==> config.mk <==
export PLATFORM = asap7
export DESIGN_NAME = sipo_rx_reg_flat
export DESIGN_NICKNAME = d
export VERILOG_FILES = /design/src/rtl/sipo_rx_reg_pkg.sv /design/src/rtl/sipo_rx_reg_if.sv /design/src/rtl/sipo_rx_reg_hold_reg.sv /design/src/rtl/sipo_rx_reg.sv /design/src/flat_wrapper.sv
export SDC_FILE = /design/constraint.sdc
export NUM_CORES = 1
export LEC_CHECK = 0
export ABC_AREA = 0
export BUFFER_PORTS_ARGS = -buffer_cell BUFx3_ASAP7_75t_R
export CAP_MARGIN = 40
export CORE_AREA = 1 1 5.1 5.3
export CORNER = TC
export CTS_BUF_LIST = BUFx2_ASAP7_75t_R
export CTS_CLUSTER_DIAMETER = 15
export DETAILED_ROUTE_END_ITERATION = 16
export DIE_AREA = 0 0 6.1 6.3
export PLACE_DENSITY = 0.74
export SLEW_MARGIN = 20
export SYNTH_ARGS = -nofsm -noshare
export SYNTH_HDL_FRONTEND = slang
export SYNTH_SLANG_ARGS = --single-unit
export TNS_END_PERCENT = 30
==> constraint.sdc <==
# times in ps, capacitances in fF
create_clock -name clk -period 300 [get_ports clk]
set_input_delay 60 -clock clk [delete_from_list [all_inputs] [get_ports clk]]
set_output_delay 60 -clock clk [all_outputs]
set_load 10 [all_outputs]
==> src/rtl/sipo_rx_reg_pkg.sv <==
// Shared constants and types for the serial-in / parallel-out receiver.
// Bit-order selectors, holding-register state encoding, counter sizing helper.
package sipo_rx_reg_pkg;

  localparam bit MSB_FIRST_ORD = 1'b1;
  localparam bit LSB_FIRST_ORD = 1'b0;

  typedef enum logic {
    HOLD_EMPTY = 1'b0,
    HOLD_FULL  = 1'b1
  } hold_state_e;

  // Width of a counter that indexes bits 0..width-1 (never narrower than 1).
  function automatic int cnt_w(input int width);
    return (width > 2) ? $clog2(width) : 1;
  endfunction

endpackage

==> src/rtl/sipo_rx_reg_if.sv <==
// Serial input and parallel valid/ready output bundle of the receiver.
// master drives the serial link and consumes words; slave is the receiver.
interface sipo_rx_reg_if #(
  parameter int WIDTH = 4
);
  import sipo_rx_reg_pkg::*;

  localparam int CW = cnt_w(WIDTH);

  logic             ser_in;
  logic             ser_valid;
  logic [WIDTH-1:0] word_out;
  logic             word_valid;
  logic             word_ready;
  logic [CW-1:0]    bit_cnt;
  logic             overrun;
  logic             ovr_clr;

  modport master (
    output ser_in, ser_valid, word_ready, ovr_clr,
    input  word_out, word_valid, bit_cnt, overrun
  );

  modport slave (
    input  ser_in, ser_valid, word_ready, ovr_clr,
    output word_out, word_valid, bit_cnt, overrun
  );

endinterface

==> src/rtl/sipo_rx_reg_hold_reg.sv <==
// WIDTH-bit parallel-load register: per-bit load mux feeding a DFF with
// synchronous active-high reset.
module sipo_rx_reg_hold_reg #(
  parameter int WIDTH = 4
) (
  input  logic             clk,
  input  logic             rst,
  input  logic             load_i,
  input  logic [WIDTH-1:0] d_i,
  output logic [WIDTH-1:0] q_o
);

  logic [WIDTH-1:0] q_q;

  for (genvar b = 0; b < WIDTH; b++) begin : g_bit
    logic bit_d;
    assign bit_d = load_i ? d_i[b] : q_q[b];
    always_ff @(posedge clk) begin
      if (rst) q_q[b] <= 1'b0;
      else     q_q[b] <= bit_d;
    end
  end

  assign q_o = q_q;

endmodule

==> src/rtl/sipo_rx_reg.sv <==
// Serial-in / parallel-out receiver: shifts one bit per ser_valid strobe and
// offers each completed word through a one-deep valid/ready holding register.
module sipo_rx_reg
  import sipo_rx_reg_pkg::*;
#(
  parameter int WIDTH     = 4,
  parameter bit MSB_FIRST = MSB_FIRST_ORD
) (
  input  logic         clk,
  input  logic         rst,
  sipo_rx_reg_if.slave bus
);

  localparam int CW = cnt_w(WIDTH);
  localparam logic [CW-1:0] LAST_CNT = CW'(WIDTH - 1);

  logic [WIDTH-1:0] sh_q, sh_d;
  logic [CW-1:0]    cnt_q, cnt_d;
  hold_state_e      st_q;
  logic             ovr_q;
  logic             comp;
  logic             load;

  always_comb begin
    sh_d  = sh_q;
    cnt_d = cnt_q;
    comp  = bus.ser_valid && (cnt_q == LAST_CNT);
    if (bus.ser_valid) begin
      if (MSB_FIRST == MSB_FIRST_ORD) sh_d = {sh_q[WIDTH-2:0], bus.ser_in};
      else                            sh_d = {bus.ser_in, sh_q[WIDTH-1:1]};
      cnt_d = comp ? '0 : cnt_q + CW'(1);
    end
  end

  // A completed word is taken when the holder is free or drained this cycle.
  assign load = comp && ((st_q == HOLD_EMPTY) || bus.word_ready);

  always_ff @(posedge clk) begin
    if (rst) begin
      sh_q  <= '0;
      cnt_q <= '0;
      st_q  <= HOLD_EMPTY;
      ovr_q <= 1'b0;
    end else begin
      sh_q  <= sh_d;
      cnt_q <= cnt_d;
      case (st_q)
        HOLD_EMPTY: if (comp) st_q <= HOLD_FULL;
        HOLD_FULL:  if (bus.word_ready && !comp) st_q <= HOLD_EMPTY;
        default:    st_q <= HOLD_EMPTY;
      endcase
      // A drop in the same cycle as a clear leaves the flag set.
      if ((st_q == HOLD_FULL) && !bus.word_ready && comp) ovr_q <= 1'b1;
      else if (bus.ovr_clr)                                ovr_q <= 1'b0;
    end
  end

  sipo_rx_reg_hold_reg #(.WIDTH(WIDTH)) u_hold (
    .clk    (clk),
    .rst    (rst),
    .load_i (load),
    .d_i    (sh_d),
    .q_o    (bus.word_out)
  );

  assign bus.word_valid = (st_q == HOLD_FULL);
  assign bus.bit_cnt    = cnt_q;
  assign bus.overrun    = ovr_q;

endmodule
==> src/flat_wrapper.sv <==
// flat-port wrapper written by rule: the top's interface ports become plain ports
module sipo_rx_reg_flat import sipo_rx_reg_pkg::*;
#(
  parameter int WIDTH     = 4,
  parameter bit MSB_FIRST = MSB_FIRST_ORD
)
  (clk, rst, bus_ser_in, bus_ser_valid, bus_word_ready, bus_ovr_clr, bus_word_out, bus_word_valid, bus_bit_cnt, bus_overrun);
  sipo_rx_reg_if #(.WIDTH(WIDTH)) bus_i ();
  input  logic clk;
  input  logic rst;
  input wire logic [$bits(bus_i.ser_in)-1:0] bus_ser_in;
  input wire logic [$bits(bus_i.ser_valid)-1:0] bus_ser_valid;
  input wire logic [$bits(bus_i.word_ready)-1:0] bus_word_ready;
  input wire logic [$bits(bus_i.ovr_clr)-1:0] bus_ovr_clr;
  output wire logic [$bits(bus_i.word_out)-1:0] bus_word_out;
  output wire logic [$bits(bus_i.word_valid)-1:0] bus_word_valid;
  output wire logic [$bits(bus_i.bit_cnt)-1:0] bus_bit_cnt;
  output wire logic [$bits(bus_i.overrun)-1:0] bus_overrun;
  assign bus_i.ser_in = bus_ser_in;
  assign bus_i.ser_valid = bus_ser_valid;
  assign bus_i.word_ready = bus_word_ready;
  assign bus_i.ovr_clr = bus_ovr_clr;
  assign bus_word_out = bus_i.word_out;
  assign bus_word_valid = bus_i.word_valid;
  assign bus_bit_cnt = bus_i.bit_cnt;
  assign bus_overrun = bus_i.overrun;
  sipo_rx_reg #(.WIDTH(WIDTH), .MSB_FIRST(MSB_FIRST)) u_core (.clk(clk), .rst(rst), .bus(bus_i));
endmodule
==> impl_metrics.py, run 1 <==
metrics = {
    "clocking": {
        "cts_hold_buffers": 0,
        "clock_sinks": 12,
        "clk_pin_slew_worst_paths_ps": 23,
        "cts_setup_buffers": 0,
        "cts_max_path_buffers": 2,
        "clk-insertion-delay-late_ps": 41,
        "post_cts_resized": 0,
        "cts_tree": "done",
        "root_buffer": "BUFx2",
        "htreeDepth": 1,
        "cts_buffers": 3,
    },
    "timing": {
        "slew_violations": 0,
        "post-route-period-util_pct": 71.8,
        "max_slew_margin_pct": 76.3,
        "finalWorstPathRequiredPeriod_ps": 215,
        "clock_skew_ps": 2.50,
        "max_freq_mhz": 4640,
        "tightest_slew_ps": 75.8,
        "setup_tns_ps": 0,
        "setup_viol": 0,
        "hold_viol_final": 0,
        "rsz0062_at_grt": "no",
    },
    "synth": {
        "synth_top_area_share_pct": 43.6,
        "yosysSeqAreaShare_pct": 43.6,
        "synth_area_leaders": "DFFHQNx1, BUFx6f, NOR3x1",
        "ys_warn_count": 1,
        "synth_area_leader_cell": "DFFHQNx1",
        "ys_ff_latch": 12,
        "syn-num-nets": 63,
        "synthCells": 57,
        "syn_area_um2": 8.03,
        "yosysUniqueCellTypes": 20,
        "syn_avg_cell_area_um2": 0.141,
    },
    "routing": {
        "dr.pass1.iters": 1,
        "drc": 0,
        "first_iter_violations": 0,
        "m4_length_um": 9,
        "vias": 468,
        "wl_m3_um": 46,
        "m2_length_um": 41,
        "detail_route.vias_per_cell": 4.82,
        "wl_per_cell_um": 1.04,
        "antenna_left": 0,
        "routed_wl_um": 101,
    },
    "setup_path": {
        "cp_max_fo": 3,
        "cp-end-kind": "primary output",
        "critPathLaunchType": "flip-flop",
        "crit_arrival_ps": 155,
        "required_ps": 240,
        "critPathKind": "reg -> out",
    },
    "layout": {
        "antenna_cells": 0,
        "syn2layout_area_growth_pct": 17.4,
        "final_util_pct": 57.5,
        "layout.filler_cells": 92,
        "nNetsFinal": 74,
        "stdcell_area_um2": 9.43,
        "stdcell_count": 97,
        "drive_gt1_share_pct": 49.3,
    },
    "status": {
        "status": "finished, final reports clean",
    },
    "global_route": {
        "grt_overflow": 0,
        "first_global_vias": 447,
        "grt_max_degree": 9,
        "grt_pass1_wl_um": 183,
        "grt_use_total_pct": 3.76,
    },
    "pwr": {
        "p_leak_nw": 8.64,
        "power_density_nw_per_um2": 9780,
        "vdd_ir_drop_max_mv": 2.36,
    },
    "place": {
        "numPortBuffers": 13,
        "placed_cells": 93,
        "dp_hpwl_um": 83,
        "dpl-instance-area_um2": 9.16,
        "routabilityCongestion": 0.464,
    },
    "job": {
        "drv_cap": 0,
    },
    "floorplan": {
        "dieArea_um2": 38.4,
        "ios": 14,
        "dieHeight_um": 6.30,
        "fp.dieW_um": 6.10,
        "start_util_pct": 49.0,
        "rows": 15,
        "core-area_um2": 16.4,
    },
    "hold_path": {
        "hp-class": "in -> reg",
    },
}
[cell families (layout without fill, tap and decap cells)]
group | Yosys count | after routing | synth area share [%]
AO/OA/AOI/OAI | 11 | 11 | 15.2
buffers and inverters | 19 | 29 | 19.1
XOR/XNOR | 1 | 1 | 2.00
AND/OR/NAND/NOR | 14 | 14 | 20.1
flip-flops | 12 | 12 | 43.6
[per-stage QoR]
stage               setup slack (ps)  total power [mW]  hold slack, ps
floorplan                       97.4            0.0665            65.7
global placement                80.1            0.0670            67.6
detailed placement              78.1            0.0671            67.7
CTS                             84.0            0.0927            36.1
global route                    77.8            0.0951            35.4
finish                          84.6            0.0923            36.8
[cell usage after synthesis (all sizes together)]
cell type   n
AOI21       1
XNOR2       1
INV        12
AO21        5
AND3        1
OA211       4
OAI22       1
DFFHQN     12
NOR3        4
AND4        1
AND2        2
BUF         7
NAND2       4
OR3         1
OR2         1
[path summary, 6_finish.rpt]
path              slack (ps)               endpoint  depth (start not counted)                  start
setup reg to reg          87   u_core.u_hold.q_o[1]                          4  u_core.bus.word_valid
hold reg to reg           67     u_core.bus.overrun                          2     u_core.bus.overrun
setup / recovery          85         bus_bit_cnt[0]                          2  u_core.bus.bit_cnt[0]
hold / removal            37  u_core.bus.word_valid                          2                    rst
[layer usage]
layer / GRT usage, % / vias up / part of all wire [%]
M3: 6.27 / 20 / 46
M7: 0 / - / 0
M4: 2.29 / 12 / 8.9
M5: 2.07 / 0 / 4.0
M1: - / 196 / -
M6: 0 / 0 / 0
M2: 8.15 / 240 / 41
[area by class of cell]
| class | instances | area (µm²) | area share, % |
|---|---|---|---|
| clock buffers | 3 | 0.219 | 2.32 |
| clock inverters | 1 | 0.0583 | 0.618 |
| inverters | 12 | 0.642 | 6.80 |
| multi-input cells | 26 | 3.00 | 31.8 |
| flip-flops and latches | 12 | 3.50 | 37.1 |
| well taps | 30 | 0.875 | 9.27 |
| repair buffers | 13 | 1.14 | 12.1 |
[cells in the final DEF (no fill, tap or decap), drive strengths merged]
cell type / Yosys / final
OA211: 4 / 4
AOI21: 1 / 1
OAI22: 1 / 1
DFFHQN: 12 / 12
AO21: 5 / 5
INV: 12 / 13
AND4: 1 / 1
AND3: 1 / 1
BUF: 7 / 16
NOR3: 4 / 4
AND2: 2 / 2
XNOR2: 1 / 1
OR2: 1 / 1
OR3: 1 / 1
NAND2: 4 / 4
[critical path, cell delays in order (launching register included)]
cell and delay (ps):
DFFHQNx1 65, INVx2 16, BUFx3 32
[report_power, final]
group | total, mW | switching (mW) | internal (mW)
combinational | 0.0142 | 0.00828 | 0.00595
sequential | 0.0508 | 0.00138 | 0.0495
clock | 0.0272 | 0.0161 | 0.0111
total | 0.0923 | 0.0258 | 0.0665
[registers in the layout, summed over array words and instances (netlist names)]
register,count
u_core.bus.word_valid,1
u_core.sh_q,4
u_core.bus.overrun,1
u_core.u_hold.q_o,4
u_core.bus.bit_cnt,2
Note: power is estimated with default switching activity, not from simulation.
==> run 2: changes to the inputs <==
- clock period: 300 -> 200 ps (I/O delays scaled with it)
==> impl_metrics.py, run 2 (synthesis results as in run 1) <==
metrics = {
    "status": {
        "status": "finished, final reports clean",
    },
    "clocking": {
        "cts_tree": "done",
        "root_buffer": "BUFx2",
        "clk_pin_slew_worst_paths_ps": 21,
        "cts_max_path_buffers": 2,
        "clock_sinks": 12,
        "cts_hold_buffers": 0,
        "clk-insertion-delay-late_ps": 40,
        "htreeDepth": 1,
        "cts_buffers": 3,
        "cts_setup_buffers": 0,
    },
    "timing": {
        "max_slew_margin_pct": 85.7,
        "finalWorstSetupSlack_ps": 5.81,
        "finalWorstPathRequiredPeriod_ps": 194,
        "clock_skew_ps": 2.36,
        "tightest_slew_ps": 45.7,
        "setup_viol": 0,
        "post-route-period-util_pct": 97.1,
        "rsz0062_at_grt": "no",
        "slew_violations": 0,
        "hold_viol_final": 0,
        "max_freq_mhz": 5150,
    },
    "routing": {
        "wl_per_cell_um": 1.10,
        "antenna_left": 0,
        "drc": 0,
        "first_iter_violations": 3,
        "detail_route.vias_per_cell": 4.79,
        "routed_wl_um": 106,
        "vias": 460,
        "dr.pass1.iters": 2,
    },
    "setup_path": {
        "cp_num_buf_inv": 2,
        "critPathKind": "reg -> out",
        "cp-end-kind": "primary output",
        "cp_max_fo": 3,
        "critPathTopFamily": "flip-flops",
        "required_ps": 160,
        "critPathLaunchType": "flip-flop",
        "crit_arrival_ps": 154,
        "crit_path_cell_trace": "INVx3 > BUFx3",
        "slowest_stage": "DFFHQNx1",
        "max_stage_delay_ps": 67,
    },
    "floorplan": {
        "rows": 15,
        "dieArea_um2": 38.4,
        "fp.dieW_um": 6.10,
        "ios": 14,
        "core-area_um2": 16.4,
        "start_util_pct": 49.0,
        "dieHeight_um": 6.30,
    },
    "layout": {
        "ff_latch_area_um2": 3.50,
        "nNetsFinal": 74,
        "layout.filler_cells": 93,
        "antenna_cells": 0,
        "final_cell_mix": "BUFx3, DFFHQNx1, INVx1",
        "syn2layout_area_growth_pct": 17.1,
        "drive_gt1_share_pct": 50.0,
        "multi_input_area_um2": 3.02,
        "final_common_cell": "BUFx3",
        "stdcell_area_um2": 9.40,
    },
    "place": {
        "numPortBuffers": 13,
        "place_ws_ps": -8.52,
        "dpl-instance-area_um2": 9.17,
        "routabilityCongestion": 0.480,
        "dp_hpwl_um": 86.1,
    },
    "global_route": {
        "grt_use_total_pct": 4.10,
        "grt_pass1_wl_um": 188,
        "first_global_vias": 454,
        "grt_overflow": 0,
        "grt_max_degree": 9,
    },
    "job": {
        "drv_cap": 0,
    },
    "pwr": {
        "p_leak_nw": 8.67,
        "vdd_ir_drop_max_mv": 2.56,
        "power_density_nw_per_um2": 14400,
    },
    "hold_path": {
        "hp-class": "in -> reg",
    },
}
run 2: what timing repair did:
| item | in CTS | in global routing |
|---|---|---|
| gates cloned | 0 | 0 |
| pin swaps | 0 | 1 |
| resized for setup | 1 | 0 |
| setup endpoints to repair | 4 | 4 |
run 2: through the flow:
step | util (%) | instances | TNS [ps] | hold WS [ps] | power, mW
after floorplan | - | 57 | 0 | 52.1 | 0.100
after global placement | 55.9 | 93 | -13.5 | 65.1 | 0.101
after detailed placement | 55.9 | 93 | -32.4 | 65.5 | 0.101
after CTS | 57.3 | 96 | 0 | 19.3 | 0.136
after global routing | 57.3 | 96 | 0 | 18.1 | 0.139
final | 57.3 | 96 | 0 | 19.0 | 0.135
run 2: path summary, 6_finish.rpt:
check | from | endpoint | slack, ps | cells after the start
setup reg to reg | u_core.bus.word_valid | u_core.u_hold.q_o[0] | 8 | 4
hold / removal | rst | u_core.bus.word_valid | 19 | 2
setup / recovery | u_core.bus.bit_cnt[0] | bus_bit_cnt[0] | 6 | 2
hold reg to reg | u_core.bus.overrun | u_core.bus.overrun | 69 | 2
run 2: area by class of cell:
type	count	share of cell area (%)
sequential	12	37.2
timing repair buffer	13	12.1
clock buffer	3	2.33
tap	30	9.30
multi-input combinational	26	32.1
inverter	12	6.98
run 2: layer usage:
metal  GRT usage (%)  wire length [µm]  part of all wire (%)
M6                 0                 0                     0
M3              6.35                44                    42
M7                 0                 0                     0
M5              4.03                10                   9.4
M2              8.01                42                    40
M4              2.29                 9                   8.5
run 2: where the power goes:
group | switching, mW | total [mW] | internal [mW]
clock | 0.0218 | 0.0373 | 0.0155
combinational | 0.0124 | 0.0215 | 0.00905
sequential | 0.00222 | 0.0766 | 0.0744
==> run 3: changes to the inputs <==
- ABC_CLOCK_PERIOD_IN_PS: not set -> 200
- CORE_AREA: 1 1 5.1 5.3 -> 0.8 0.8 4.9 5.1
- DIE_AREA: 0 0 6.1 6.3 -> 0 0 5.7 5.9
==> impl_metrics.py, run 3 (synthesis results as in run 1) <==
metrics = {
    "timing": {
        "setup_tns_ps": 0,
        "clock_skew_ps": 2.98,
        "finalWorstPathRequiredPeriod_ps": 195,
        "slew_violations": 0,
        "post-route-period-util_pct": 97.7,
        "max_slew_margin_pct": 85.6,
        "rsz0062_at_grt": "yes",
        "hold_viol_final": 0,
        "setup_viol": 0,
        "max_freq_mhz": 5120,
        "tightest_slew_ps": 46.0,
    },
    "place": {
        "routabilityCongestion": 0.488,
        "dp_hpwl_um": 77.2,
        "placed_cells": 93,
        "dpl-instance-area_um2": 9.17,
        "numPortBuffers": 13,
    },
    "routing": {
        "m2_length_um": 40,
        "drc": 0,
        "vias": 459,
        "dr.pass1.iters": 2,
        "m4_length_um": 7,
        "first_iter_violations": 1,
        "antenna_left": 0,
        "wl_m3_um": 41,
        "detail_route.vias_per_cell": 4.78,
        "wl_per_cell_um": 1.03,
        "routed_wl_um": 99,
    },
    "setup_path": {
        "rrSetupSlack_ps": 6,
        "r2r_start": "u_core.bus.word_valid",
        "r2r-end": "u_core.u_hold.q_o[0]",
        "cp_max_fo": 3,
        "crit_arrival_ps": 155,
        "required_ps": 160,
        "critPathKind": "reg -> out",
        "slowest_stage": "DFFHQNx1",
        "max_stage_delay_ps": 67,
        "cp-end-kind": "primary output",
        "crit_path_cell_trace": "INVx3 > BUFx3",
        "critPathLaunchType": "flip-flop",
        "worst_r2r_path_depth": 4,
    },
    "layout": {
        "nNetsFinal": 74,
        "layout.filler_cells": 85,
        "antenna_cells": 0,
        "syn2layout_area_growth_pct": 17.1,
        "final_cell_mix": "BUFx3, DFFHQNx1, INVx1",
        "drive_gt1_share_pct": 50.0,
        "final_common_cell": "BUFx3",
        "stdcell_area_um2": 9.40,
        "stdcell_count": 96,
        "multi_input_area_um2": 3.02,
        "ff_latch_area_um2": 3.50,
    },
    "floorplan": {
        "fp.dieW_um": 5.70,
        "dieHeight_um": 5.90,
        "start_util_pct": 49.0,
        "rows": 15,
        "ios": 14,
        "dieArea_um2": 33.6,
        "core-area_um2": 16.4,
    },
    "global_route": {
        "first_global_vias": 458,
        "grt_use_total_pct": 4.19,
        "grt_max_degree": 9,
        "grt_overflow": 0,
        "grt_pass1_wl_um": 174,
    },
    "clocking": {
        "cts_max_path_buffers": 2,
        "cts_hold_buffers": 0,
        "clk-insertion-delay-late_ps": 41,
        "cts_buffers": 3,
        "cts_tree": "done",
        "root_buffer": "BUFx2",
        "clk_pin_slew_worst_paths_ps": 22,
        "htreeDepth": 1,
        "clock_sinks": 12,
    },
    "status": {
        "status": "finished, final reports clean",
    },
    "pwr": {
        "power.switching_uw": 36.7,
        "power_density_nw_per_um2": 14400,
        "vdd_ir_drop_max_mv": 3.55,
        "p_leak_nw": 8.67,
        "swShare_pct": 27.1,
        "p_clk_share_pct": 27.7,
        "pwr-share-comb_pct": 15.8,
        "pwr-share-seq_pct": 56.5,
        "p_int_uw": 98.9,
    },
    "hold_path": {
        "hp-start": "rst",
        "hp-class": "in -> reg",
        "holdPathEnd": "u_core.bus.word_valid",
        "hold_depth": 2,
    },
    "job": {
        "drv_cap": 0,
    },
}
## run 3: cell counts in the layout (fill, tap and decap cells not counted)
No cell type changed its count.
## run 3: per-stage QoR
step / setup WS, ps / utilization, % / hold WS [ps] / power (mW)
finish: 4.53 / 57.3 / 17.7 / 0.136
global route: -1.81 / 57.3 / 17.6 / 0.139
CTS: 2.79 / 57.3 / 18.5 / 0.136
detailed placement: -7.99 / 55.9 / 64.8 / 0.101
global placement: -3.90 / 55.9 / 65.1 / 0.101
floorplan: 3.02 / - / 52.1 / 0.100
## run 3: timing repair
item / 4_1_cts / 5_1_grt
setup buffers: 0 / 0
setup endpoints to repair: 4 / 4
hold endpoints to repair: 0 / 0
resized for setup: 1 / 0
pin swaps: 0 / 1
## run 3: power groups by stage
stage                     Sequential [mW]  Clock, mW  Combinational, mW
after floorplan                    0.0792          0             0.0208
after CTS                          0.0767     0.0374             0.0215
after detailed placement           0.0794          0             0.0214
after global routing               0.0766     0.0401             0.0222
final                              0.0766     0.0376             0.0214
after global placement             0.0794          0             0.0214
## run 3: metal layers
| metal | global-route usage [%] | vias to the layer above | part of all wire (%) |
|---|---|---|---|
| M1 | - | 194 | - |
| M2 | 8.50 | 230 | 40 |
| M5 | 4.07 | 0 | 9.1 |
| M7 | 0 | - | 0 |
| M4 | 1.60 | 13 | 7.1 |
| M3 | 6.80 | 22 | 41 |
| M6 | 0 | 0 | 0 |
## run 3: cell type report
class | count | share of cell area, %
Tap cell | 30 | 9.30
Multi-Input combinational cell | 26 | 32.1
Clock buffer | 3 | 2.33
Sequential cell | 12 | 37.2
Timing Repair Buffer | 13 | 12.1
Inverter | 12 | 6.98
## run 3: critical path: cells and delay by family, from the launching register on
kind,cells,cell delay (ps)
DFF,1,67
buffers and inverters,2,46
## run 3: how the worst max path moves through the flow
| stage | from | to | slack, ps | cells past startpoint |
|---|---|---|---|---|
| finish | u_core.bus.bit_cnt[0] | bus_bit_cnt[0] | 5 | 2 |
| global route | u_core.bus.word_valid | u_core.u_hold.q_o[0] | -2 | 4 |
| floorplan | u_core.bus.bit_cnt[0] | u_core.u_hold.q_o[2] | 3 | 5 |
| CTS | u_core.bus.word_valid | u_core.u_hold.q_o[0] | 3 | 4 |
| detailed placement | u_core.bus.word_valid | u_core.u_hold.q_o[1] | -8 | 4 |
| global placement | u_core.bus.word_valid | u_core.u_hold.q_o[0] | -4 | 4 |
